File: config.mk
export PLATFORM = asap7
export DESIGN_NAME = serial_xor_sequencer
export DESIGN_NICKNAME = d
export VERILOG_FILES = /design/src/rtl/serial_xor_pkg.sv /design/src/rtl/sxs_bit_counter.sv /design/src/rtl/serial_xor_sequencer.sv
export SDC_FILE = /design/constraint.sdc
export NUM_CORES = 1
export LEC_CHECK = 0
export BUFFER_PORTS_ARGS = -buffer_cell BUFx3_ASAP7_75t_R
export CAP_MARGIN = 15
export CORE_UTILIZATION = 59
export CORNER = TC
export DETAILED_ROUTE_END_ITERATION = 10
export GPL_TIMING_DRIVEN = 0
export PLACE_DENSITY = 0.86
export RECOVER_POWER = 50
export SLEW_MARGIN = 15
export SYNTH_ARGS = -nofsm -noshare
export SYNTH_HDL_FRONTEND = slang
export SYNTH_SLANG_ARGS = --single-unit
File: constraint.sdc
# times in ps, capacitances in fF
create_clock -name i_clk -period 340 [get_ports i_clk]
set_input_delay 68 -clock i_clk [delete_from_list [all_inputs] [get_ports i_clk]]
set_output_delay 68 -clock i_clk [all_outputs]
set_load 3 [all_outputs]
File: src/rtl/serial_xor_pkg.sv
// Shared types and defaults for the serial XOR sequencer.
package serial_xor_pkg;

   localparam int SXS_DEFAULT_WIDTH = 8;

   typedef enum logic [1:0] {
      IDLE = 2'd0,
      RUN  = 2'd1,
      DONE = 2'd2
   } sxs_state_t;

   // Bit counter width able to hold every value 0..width
   function automatic int sxs_cnt_width(input int width);
      return $clog2(width + 1);
   endfunction

endpackage

File: src/rtl/sxs_bit_counter.sv
// Bit-position counter for the serial XOR sequencer; o_last flags the final bit (WIDTH-1).
module sxs_bit_counter
   import serial_xor_pkg::*;
#(
   parameter int WIDTH = SXS_DEFAULT_WIDTH
) (
   input  logic i_clk,
   input  logic i_rst,
   input  logic i_clr,
   input  logic i_en,
   output logic o_last
);

   localparam int CW = sxs_cnt_width(WIDTH);

   logic [CW-1:0] r_cnt;

   // Counter register: clear on a new operation, step once per serial bit
   always_ff @(posedge i_clk) begin
      if (i_rst) begin
         r_cnt <= '0;
      end else if (i_clr) begin
         r_cnt <= '0;
      end else if (i_en) begin
         r_cnt <= r_cnt + CW'(1);
      end else begin
         r_cnt <= r_cnt;
      end
   end

   assign o_last = (r_cnt == CW'(WIDTH - 1));

endmodule

File: src/rtl/serial_xor_sequencer.sv
// Time-shares one external combinational Xor cell to XOR two WIDTH-bit operands, LSB first.
// Optional running parity output is enabled with the SXS_PARITY_EN macro.
module serial_xor_sequencer
   import serial_xor_pkg::*;
#(
   parameter int WIDTH = SXS_DEFAULT_WIDTH
) (
   input  logic             i_clk,
   input  logic             i_rst,
   input  logic             i_start,
   input  logic [WIDTH-1:0] i_a_in,
   input  logic [WIDTH-1:0] i_b_in,
   output logic             o_xor_a,
   output logic             o_xor_b,
   input  logic             i_xor_res,
   output logic             o_busy,
   output logic             o_done,
   output logic [WIDTH-1:0] o_result
`ifdef SXS_PARITY_EN
   ,
   output logic             o_parity
`endif
);

   sxs_state_t       r_state;
   sxs_state_t       w_state_next;
   logic [WIDTH-1:0] r_opa;
   logic [WIDTH-1:0] r_opb;
   logic [WIDTH-1:0] r_result;
   logic [WIDTH-1:0] w_result_next;
   logic             w_accept;
   logic             w_run;
   logic             w_last;

   assign w_accept = (r_state == IDLE) && i_start;
   assign w_run    = (r_state == RUN);

   // New bit from the shared cell enters at the MSB so the LSB-first stream lands in place
   assign w_result_next = (r_result >> 1) | (WIDTH'(i_xor_res) << (WIDTH - 1));

   sxs_bit_counter #(
      .WIDTH (WIDTH)
   ) u_bit_counter (
      .i_clk  (i_clk),
      .i_rst  (i_rst),
      .i_clr  (w_accept),
      .i_en   (w_run),
      .o_last (w_last)
   );

   // FSM state register
   always_ff @(posedge i_clk) begin
      if (i_rst) begin
         r_state <= IDLE;
      end else begin
         r_state <= w_state_next;
      end
   end

   // FSM next-state logic
   always_comb begin
      w_state_next = r_state;
      case (r_state)
         IDLE:    w_state_next = i_start ? RUN : IDLE;
         RUN:     w_state_next = w_last ? DONE : RUN;
         DONE:    w_state_next = IDLE;
         default: w_state_next = IDLE;
      endcase
   end

   // FSM outputs; the Xor cell inputs are parked at zero outside RUN
   always_comb begin
      o_busy  = 1'b0;
      o_done  = 1'b0;
      o_xor_a = 1'b0;
      o_xor_b = 1'b0;
      case (r_state)
         RUN: begin
            o_busy  = 1'b1;
            o_xor_a = r_opa[0];
            o_xor_b = r_opb[0];
         end
         DONE: begin
            o_done = 1'b1;
         end
         default: begin
            o_busy = 1'b0;
         end
      endcase
   end

   // Operand shift registers and result assembly
   always_ff @(posedge i_clk) begin
      if (i_rst) begin
         r_opa    <= '0;
         r_opb    <= '0;
         r_result <= '0;
      end else if (w_accept) begin
         r_opa    <= i_a_in;
         r_opb    <= i_b_in;
         r_result <= '0;
      end else if (w_run) begin
         r_opa    <= r_opa >> 1;
         r_opb    <= r_opb >> 1;
         r_result <= w_result_next;
      end else begin
         r_opa    <= r_opa;
         r_opb    <= r_opb;
         r_result <= r_result;
      end
   end

   assign o_result = r_result;

`ifdef SXS_PARITY_EN
   logic r_parity;

   // Running parity of the bits returned by the Xor cell
   always_ff @(posedge i_clk) begin
      if (i_rst) begin
         r_parity <= 1'b0;
      end else if (w_accept) begin
         r_parity <= 1'b0;
      end else if (w_run) begin
         r_parity <= r_parity ^ i_xor_res;
      end else begin
         r_parity <= r_parity;
      end
   end

   assign o_parity = r_parity;
`endif

endmodule

==> results of run 1 <==
-- cell usage in the layout (no fill, tap or decap) --
| master | count |
|---|---|
| INVx3 | 1 |
| OA211x2 | 22 |
| BUFx2 | 10 |
| NOR2x1 | 6 |
| AND3x1 | 2 |
| AND2x2 | 2 |
| AND3x4 | 1 |
| BUFx3 | 34 |
| OA21x2 | 3 |
| AOI21x1 | 2 |
| INVx1 | 12 |
| AOI211x1 | 14 |
| AO21x1 | 8 |
| INVx2 | 1 |
| OR5x1 | 1 |
| DFFHQNx1 | 30 |
| XOR2x2 | 1 |
| OAI21x1 | 3 |
| BUFx4f | 2 |
| BUFx6f | 2 |
| BUFx12f | 1 |
| OR4x1 | 3 |
| NAND2x1 | 18 |
-- final timing paths --
| kind | from | to | slack (ps) | cells past startpoint |
|---|---|---|---|---|
| worst min-delay path | i_rst | r_opb[0] | 43 | 2 |
| worst min register to register | r_opa[2] | r_opa[2] | 57 | 1 |
| worst max register to register | r_state[1] | r_opa[3] | 114 | 5 |
| worst max-delay path | r_state[1] | o_xor_a | 14 | 5 |
-- repair_timing --
action                                  CTS  global route
gates resized for setup                   0             0
hold buffers                              0             0
endpoints found under the hold margin     0             0
endpoints found under the setup margin    0             2
setup buffers                             0             2
-- logic make-up (layout without fill, tap and decap cells) --
group | count (synthesis) | in the layout | synth area share
XOR/XNOR | 1 | 1 | 0.00787
AND/OR/NAND/NOR | 33 | 33 | 0.151
buffers and inverters | 24 | 63 | 0.0880
flip-flops | 30 | 30 | 0.429
AO/OA/AOI/OAI | 52 | 52 | 0.324
-- power by group --
group / total (mW) / leakage [nW] / switching [mW] / internal, mW
sequential: 0.117 / 6.73 / 0.00434 / 0.113
clock: 0.0565 / 0.554 / 0.0350 / 0.0215
combinational: 0.0474 / 13.4 / 0.0223 / 0.0251
-- layer usage --
| layer | part of all wire | vias up | global-route usage |
|---|---|---|---|
| M5 | 0.063 | 0 | 0.0411 |
| M2 | 0.38 | 724 | 0.142 |
| M4 | 0.060 | 25 | 0.0375 |
| M6 | 0 | 0 | 0 |
| M7 | 0 | - | 0 |
| M3 | 0.49 | 48 | 0.149 |
| M1 | - | 572 | - |
-- sequential cells by signal (all words and copies together), names as in the netlist --
register / count
r_opa: 8
u_bit_counter.r_cnt: 4
o_result: 8
r_opb: 8
r_state: 2
-- area by class of cell --
class / count / share of cell area
buffer: 11 / 0.0485
clock buffer: 6 / 0.0193
clock inverter: 1 / 0.00292
inverter: 13 / 0.0234
multi-input combinational: 86 / 0.394
sequential: 30 / 0.350
tap: 42 / 0.0491
timing repair buffer: 32 / 0.112
-- worst max-delay path: cells and delay by family (launching register included) --
family        cells  cell delay [ps]
buf+inv           3               97
simple gates      2               45
flops             1               65
==> impl_metrics.env, run 1 <==
export IMPL_fill_cells=168
export IMPL_end_kind="output port"
export IMPL_peakVddDrop_mv=5.90
export IMPL_syn2layout_area_growth_pct=22.5
export IMPL_vias=1369
export IMPL_totalWireLength_um=331
export IMPL_cap_violations=0
export IMPL_p_leak_nw=20.6
export IMPL_die_height_um=7.88
export IMPL_path_class="reg2out"
export IMPL_cts_root_buf="BUFx2"
export IMPL_dr_wl_m3_um=161
export IMPL_wl_m4_um=20
export IMPL_synth_cell_types=22
export IMPL_synth_ff_type="DFFHQNx1"
export IMPL_min_period_over_period=0.959
export IMPL_first_iter_violations=16
export IMPL_wl_m2_um=127
export IMPL_drtAntennaViolNets=0
export IMPL_finalNetCount=199
export IMPL_rows=21
export IMPL_synth_most_common_cell="DFFHQNx1"
export IMPL_grtUsageTotal=0.0748
export IMPL_wire_per_inst_um=1.50
export IMPL_cp_start_kind="flip-flop"
export IMPL_crit_path_top_delay_cell="DFFHQNx1"
export IMPL_design_area_um2=25.0
export IMPL_ctsLongestPathBuffers=2
export IMPL_seq_area_um2=8.75
export IMPL_ioPinCount=32
export IMPL_synth_fp_nets=160
export IMPL_rsz0062_at_grt="no"
export IMPL_coreArea_um2=33.1
export IMPL_critPathMostFrequentCell="BUFx3"
export IMPL_dieArea_um2=62.0
export IMPL_drc=0
export IMPL_multi_input_area_um2=9.84
export IMPL_min_period_ps=326
export IMPL_tns_ps=0
export IMPL_relSlewSlack=0.827
export IMPL_worstPathArrival_ps=258
export IMPL_netlist_area_leader_share=0.429
export IMPL_ys_async_sr_fraction=0
export IMPL_fin_cells=221
export IMPL_hold_viol=0
export IMPL_place_gp_congestion=0.475
export IMPL_cts_tree="done"
export IMPL_tightest_slew_ps=55.3
export IMPL_drive_gt1_frac=0.447
export IMPL_die_w_um=7.88
export IMPL_synthesis_instances=140
export IMPL_fin_ws_ps=13.8
export IMPL_cp_slowest_stage_delay_ps=65
export IMPL_yosys_top_cells_area="DFFHQNx1 43%, OA211x2 13%, AOI211x1 12%, NAND2x1 7.7%, AO21x1 3.4%"
export IMPL_dpl_worst_slack_ps=70.3
export IMPL_finalPower_mw=0.221
export IMPL_ys_ff_latch=30
export IMPL_ys_seq_area_frac=0.429
export IMPL_diodes=0
export IMPL_place_area_um2=24.2
export IMPL_slew_violations=0
export IMPL_min_path_type="in2reg"
export IMPL_cp_data_required_time_ps=272
export IMPL_power_density_nw_per_um2=8860
export IMPL_clkTransAtPathRegs_ps=29
export IMPL_path_cells="BUFx2 -> NAND2x1 -> BUFx3 -> NOR2x1 -> BUFx3"
export IMPL_fin_util=0.755
export IMPL_grt_pass1_vias=1404
export IMPL_skew_ps=4.88
export IMPL_avgSynthCellArea_um2=0.146
export IMPL_cts_htree_levels=2
export IMPL_drt_pre_antenna_iters=2
export IMPL_setup_viol_count_final=0
export IMPL_synth_commonest_cells="30 x DFFHQNx1, 22 x OA211x2, 18 x NAND2x1, 14 x AOI211x1, 12 x INVx1"
export IMPL_hold_ws_ps=43.4
export IMPL_cp_max_fo=10
export IMPL_grt_max_degree=11
export IMPL_io_buffers=30
export IMPL_clock_latency_ps=50
export IMPL_synth_top_cell_by_area="DFFHQNx1"
export IMPL_cts_made_buffers=5
export IMPL_placed_cells=212
export IMPL_status="finished clean"
export IMPL_fmax_mhz=3070
export IMPL_via_per_inst=6.19
export IMPL_yosys_warnings=1
export IMPL_grt_pass1_wl_um=567
export IMPL_start_util=0.616
export IMPL_hpwl_um=250
export IMPL_syn_area_um2=20.4
export IMPL_overflow=0
export IMPL_cts_sinks=30
(Power assumes the default switching activity.)
==> run 2, diff against run 1 <==
--- a/config.mk
+++ b/config.mk
@@ -5,13 +5,15 @@
 export SDC_FILE = /design/constraint.sdc
 export NUM_CORES = 1
 export LEC_CHECK = 0
-export BUFFER_PORTS_ARGS = -buffer_cell BUFx3_ASAP7_75t_R
 export CAP_MARGIN = 15
-export CORE_UTILIZATION = 59
+export CORE_UTILIZATION = 60
 export CORNER = TC
+export CTS_BUF_LIST = BUFx16f_ASAP7_75t_R
 export DETAILED_ROUTE_END_ITERATION = 10
+export DONT_BUFFER_PORTS = 1
 export GPL_TIMING_DRIVEN = 0
-export PLACE_DENSITY = 0.86
+export MAX_ROUTING_LAYER = M5
+export PLACE_DENSITY = 0.78
 export RECOVER_POWER = 50
 export SLEW_MARGIN = 15
 export SYNTH_ARGS = -nofsm -noshare
==> run 2 against run 1 <==
Net effect:
- maximum frequency rose by 9.4%
- global-route usage rose by 1.8 points
- combinational power fell by 23%
- clock skew fell by 2.5 ps
- sequential share of layout area rose by 3.0 points
- via count fell by 8.8%
- clock power rose to 2.7 times the previous value
- worst hold slack improved by 2.8 ps
- sequential cell count did not move
- highest routed layer unchanged
==> impl_metrics.env, run 2 (synthesized netlist as in run 1, its figures left out) <==
export IMPL_status="finished clean"
export IMPL_first_iter_violations=27
export IMPL_setup_viol_count_final=0
export IMPL_postCtsSetupBuffers=0
export IMPL_drive_gt1_frac=0.324
export IMPL_hpwl_um=234
export IMPL_cts_made_buffers=5
export IMPL_crit_path_top_delay_cell="DFFHQNx1"
export IMPL_place_area_um2=21.6
export IMPL_via_per_inst=6.57
export IMPL_ctsHoldBuffers=0
export IMPL_cts_tree="done"
export IMPL_wl_m4_um=24
export IMPL_dieArea_um2=61.3
export IMPL_p_sw_mw=0.0722
export IMPL_slew_violations=0
export IMPL_cp_slowest_stage_delay_ps=59
export IMPL_path_class="reg2out"
export IMPL_grt_pass1_wl_um=528
export IMPL_hold_viol=0
export IMPL_critical_path_buf_inv_count=2
export IMPL_totalWireLength_um=317
export IMPL_rows=21
export IMPL_cap_violations=0
export IMPL_ioPinCount=32
export IMPL_skew_ps=2.41
export IMPL_tns_ps=0
export IMPL_post_cts_resized=0
export IMPL_rsz0062_at_grt="no"
export IMPL_regToRegSetupSlack_ps=92
export IMPL_drc=0
export IMPL_power_frac_seq=0.388
export IMPL_cp_start_kind="flip-flop"
export IMPL_pwr_share_clk=0.493
export IMPL_seq_area_um2=8.75
export IMPL_relSlewSlack=0.822
export IMPL_dpl_worst_slack_ps=82.6
export IMPL_power_density_nw_per_um2=13400
export IMPL_p_leak_nw=17.9
export IMPL_cts_root_buf="BUFx16f"
export IMPL_place_gp_congestion=0.541
export IMPL_busiest_layer="M2"
export IMPL_coreArea_um2=32.8
export IMPL_grt_m3_usage=0.125
export IMPL_multi_input_area_um2=9.72
export IMPL_grt_pass1_vias=1202
export IMPL_dr_wl_m3_um=142
export IMPL_p_int_mw=0.236
export IMPL_min_period_ps=298
export IMPL_fin_ws_ps=41.7
export IMPL_fin_cells=190
export IMPL_overflow=0
export IMPL_ctsLongestPathBuffers=2
export IMPL_r2r_end="r_opb[5]"
export IMPL_worstPathArrival_ps=230
export IMPL_drt_pre_antenna_iters=2
export IMPL_grtUsageTotal=0.0929
export IMPL_m4_usage=0.0354
export IMPL_cts_htree_levels=2
export IMPL_gr_usage_m2=0.152
export IMPL_clkTransAtPathRegs_ps=10
export IMPL_drtAntennaViolNets=0
export IMPL_worstHoldStart="i_xor_res"
export IMPL_r2r_cells=5
export IMPL_wl_m2_um=130
export IMPL_min_period_over_period=0.877
export IMPL_wire_per_inst_um=1.67
export IMPL_clock_latency_ps=39
export IMPL_cp_max_fo=10
export IMPL_swShare=0.234
export IMPL_placed_cells=182
export IMPL_peakVddDrop_mv=9.79
export IMPL_holdPathStages=1
export IMPL_end_kind="output port"
export IMPL_fmax_mhz=3350
export IMPL_layout_commonest_cell="DFFHQNx1"
export IMPL_combinationalPowerShare=0.119
export IMPL_start_util=0.622
export IMPL_die_w_um=7.83
export IMPL_fill_cells=167
export IMPL_path_delay_family="buffers and inverters"
export IMPL_cp_data_required_time_ps=272
export IMPL_syn2layout_area_growth_pct=12.9
export IMPL_finalNetCount=167
export IMPL_min_to="o_result[7]"
export IMPL_io_buffers=0
export IMPL_cts_sinks=30
export IMPL_tightest_slew_ps=56.9
export IMPL_mostFrequentLayoutCells="30 x DFFHQNx1, 22 x OA211x2, 18 x NAND2x1"
export IMPL_grt_max_degree=11
export IMPL_diodes=0
export IMPL_die_height_um=7.83
export IMPL_min_path_type="in2reg"
export IMPL_r2r_start="r_state[0]"
export IMPL_design_area_um2=23.0
export IMPL_vias=1249
export IMPL_path_cells="BUFx2 -> NAND2x1 -> BUFx3 -> NOR2x1"
[run 2: cell types whose count changed in the layout (fill, tap and decap cells not counted)]
cell,previous run,this run
BUFx3,34,1
BUFx16f,0,5
BUFx2,10,8
INVx2,1,3
AND3x1,2,3
AND3x4,1,0
BUFx12f,1,0
BUFx4f,2,1
BUFx6f,2,1
[run 2: worst max-delay path by stage]
stage                     from  endpoint  slack [ps]  cells past startpoint
floorplan           r_state[1]   o_xor_a          97                      4
global placement    r_state[1]   o_xor_a          83                      4
detailed placement  r_state[1]   o_xor_a          83                      4
CTS                 r_state[1]   o_xor_a          39                      4
global route        r_state[1]   o_xor_a          32                      4
finish              r_state[1]   o_xor_a          42                      4
[run 2: per-stage QoR]
stage / total power, mW / hold slack (ps) / utilization
2_1_floorplan: 0.157 / 55.4 / -
3_3_place_gp: 0.160 / 57.0 / 0.660
3_5_place_dp: 0.160 / 56.9 / 0.660
4_1_cts: 0.312 / 46.1 / 0.714
5_1_grt: 0.316 / 45.0 / 0.702
6_report: 0.308 / 46.2 / 0.702
[run 2: worst reg2reg max path, stage delays in order (launching register included)]
cell and delay [ps]:
DFFHQNx1 66, AND3x1 46, BUFx2 48, NAND2x1 16, OA211x2 40, AOI211x1 15
[run 2: cell type report]
type / instances / area share
buffer: 11 / 0.0406
clock buffer: 5 / 0.0697
clock inverter: 3 / 0.00824
inverter: 13 / 0.0253
multi-input combinational: 86 / 0.423
sequential: 30 / 0.380
tap: 42 / 0.0532
[run 2: power groups by stage]
| stage | registers [mW] | clock network, mW | logic (mW) |
|---|---|---|---|
| 2_1_floorplan | 0.121 | 0 | 0.0358 |
| 3_3_place_gp | 0.122 | 0 | 0.0382 |
| 3_5_place_dp | 0.122 | 0 | 0.0387 |
| 4_1_cts | 0.120 | 0.153 | 0.0388 |
| 5_1_grt | 0.120 | 0.157 | 0.0385 |
| 6_report | 0.119 | 0.152 | 0.0367 |
[run 2: metal layers]
| layer | up-vias | part of all wire |
|---|---|---|
| M1 | 509 | - |
| M2 | 670 | 0.41 |
| M3 | 49 | 0.45 |
| M4 | 21 | 0.076 |
| M5 | 0 | 0.063 |
| M6 | 0 | 0 |
| M7 | - | 0 |
==> run 3, diff against run 2 <==
--- a/config.mk
+++ b/config.mk
@@ -5,15 +5,15 @@
 export SDC_FILE = /design/constraint.sdc
 export NUM_CORES = 1
 export LEC_CHECK = 0
+export BUFFER_PORTS_ARGS = -buffer_cell BUFx3_ASAP7_75t_R
 export CAP_MARGIN = 15
-export CORE_UTILIZATION = 60
+export CORE_UTILIZATION = 59
 export CORNER = TC
 export CTS_BUF_LIST = BUFx16f_ASAP7_75t_R
 export DETAILED_ROUTE_END_ITERATION = 10
-export DONT_BUFFER_PORTS = 1
 export GPL_TIMING_DRIVEN = 0
 export MAX_ROUTING_LAYER = M5
-export PLACE_DENSITY = 0.78
+export PLACE_DENSITY = 0.86
 export RECOVER_POWER = 50
 export SLEW_MARGIN = 15
 export SYNTH_ARGS = -nofsm -noshare
==> run 3 against run 2 <==
Net effect:
- die area rose by 1.3%
- critical path depth rose by 1
- maximum frequency fell by 3.7%
- final cell count rose by 15%
- first-iteration DRC count fell by 33%
- sequential power barely moved
- sequential share of layout area fell by 3.7 points
- setup slack got worse by 12 ps
- largest power group unchanged
==> impl_metrics.env, run 3 (synthesized netlist as in run 1, its figures left out) <==
export IMPL_rsz0062_at_grt="no"
export IMPL_fin_util=0.770
export IMPL_layout_commonest_cell="DFFHQNx1"
export IMPL_ctsLongestPathBuffers=2
export IMPL_ctsHoldBuffers=0
export IMPL_ioPinCount=32
export IMPL_cts_htree_levels=2
export IMPL_cp_slowest_stage_delay_ps=59
export IMPL_wire_per_inst_um=1.55
export IMPL_coreArea_um2=33.1
export IMPL_place_area_um2=24.2
export IMPL_drc=0
export IMPL_mostFrequentLayoutCells="30 x DFFHQNx1, 24 x BUFx3, 22 x OA211x2"
export IMPL_postCtsSetupBuffers=0
export IMPL_r2r_cells=5
export IMPL_hpwl_um=250
export IMPL_worstPathArrival_ps=242
export IMPL_grtUsageTotal=0.0985
export IMPL_first_iter_violations=18
export IMPL_r2r_end="r_opb[3]"
export IMPL_vias=1382
export IMPL_p_leak_nw=21.3
export IMPL_finalPower_mw=0.314
export IMPL_fmax_mhz=3230
export IMPL_cp_max_fo=10
export IMPL_relSlewSlack=0.825
export IMPL_r2r_start="r_state[0]"
export IMPL_hold_viol=0
export IMPL_path_cells="BUFx2 -> NAND2x1 -> BUFx3 -> NOR2x1 -> BUFx3"
export IMPL_skew_ps=1.93
export IMPL_grt_max_degree=11
export IMPL_dieArea_um2=62.0
export IMPL_regToRegSetupSlack_ps=94
export IMPL_fin_ws_ps=30.2
export IMPL_cp_start_kind="flip-flop"
export IMPL_min_period_over_period=0.911
export IMPL_critical_path_buf_inv_count=3
export IMPL_power_density_nw_per_um2=12300
export IMPL_diodes=0
export IMPL_holdPathStages=1
export IMPL_cts_made_buffers=5
export IMPL_drt_pre_antenna_iters=3
export IMPL_cts_root_buf="BUFx16f"
export IMPL_peakVddDrop_mv=14.0
export IMPL_cp_data_required_time_ps=272
export IMPL_design_area_um2=25.5
export IMPL_drive_gt1_frac=0.435
export IMPL_cts_sinks=30
export IMPL_syn2layout_area_growth_pct=25.0
export IMPL_io_buffers=30
export IMPL_totalWireLength_um=339
export IMPL_dpl_worst_slack_ps=70.2
export IMPL_path_class="reg2out"
export IMPL_crit_path_top_delay_cell="DFFHQNx1"
export IMPL_overflow=0
export IMPL_slew_violations=0
export IMPL_place_gp_congestion=0.504
export IMPL_cts_tree="done"
export IMPL_path_delay_family="buffers and inverters"
export IMPL_min_period_ps=310
export IMPL_worstHoldStart="r_opa[2]"
export IMPL_cap_violations=0
export IMPL_min_to="r_opa[2]"
export IMPL_tns_ps=0
export IMPL_post_cts_resized=0
export IMPL_die_height_um=7.88
export IMPL_clock_latency_ps=39
export IMPL_via_per_inst=6.31
export IMPL_status="finished clean"
export IMPL_critPathMostFrequentCell="BUFx3"
export IMPL_die_w_um=7.88
export IMPL_grt_pass1_vias=1380
export IMPL_clkTransAtPathRegs_ps=10
export IMPL_drtAntennaViolNets=0
export IMPL_min_path_type="reg2reg"
export IMPL_grt_pass1_wl_um=577
export IMPL_setup_viol_count_final=0
export IMPL_rows=21
export IMPL_tightest_slew_ps=55.9
export IMPL_start_util=0.616
export IMPL_end_kind="output port"
export IMPL_finalNetCount=197
-- run 3: how the worst max path moves through the flow --
stage	from	slack, ps	to	cells past startpoint
floorplan	r_state[1]	97	o_xor_a	4
global placement	r_state[1]	70	o_xor_a	5
detailed placement	r_state[1]	70	o_xor_a	5
CTS	r_state[1]	26	o_xor_a	5
global route	r_state[1]	23	o_xor_a	5
finish	r_state[1]	30	o_xor_a	5
-- run 3: cell type report --
cell class,count,area [um2]
buffer,11,0.948
clock buffer,5,1.60
clock inverter,2,0.131
fill,167,7.60
inverter,13,0.583
multi-input combinational,86,9.72
sequential,30,8.75
tap,42,1.22
timing repair buffer,30,2.51
-- run 3: per-layer routing --
| metal | share of wire | track usage | routed length (um) | vias to the layer above |
|---|---|---|---|---|
| M1 | - | - | - | 568 |
| M2 | 0.38 | 0.145 | 129 | 737 |
| M3 | 0.50 | 0.157 | 170 | 53 |
| M4 | 0.056 | 0.0340 | 19 | 24 |
| M5 | 0.056 | 0.0331 | 19 | 0 |
| M6 | 0 | - | 0 | 0 |
| M7 | 0 | - | 0 | - |
-- run 3: through the flow --
step                      hold slack (ps)  std cells
after global routing                 59.4        219
after detailed placement             56.9        212
after global placement               57.1        212
after CTS                            57.9        219
final                                57.4        219
after floorplan                      55.4        140
-- run 3: report_power, final --
| part | total, mW | internal, mW | switching (mW) |
|---|---|---|---|
| registers | 0.120 | 0.115 | 0.00436 |
| clock network | 0.149 | 0.103 | 0.0459 |
| logic | 0.0450 | 0.0230 | 0.0220 |
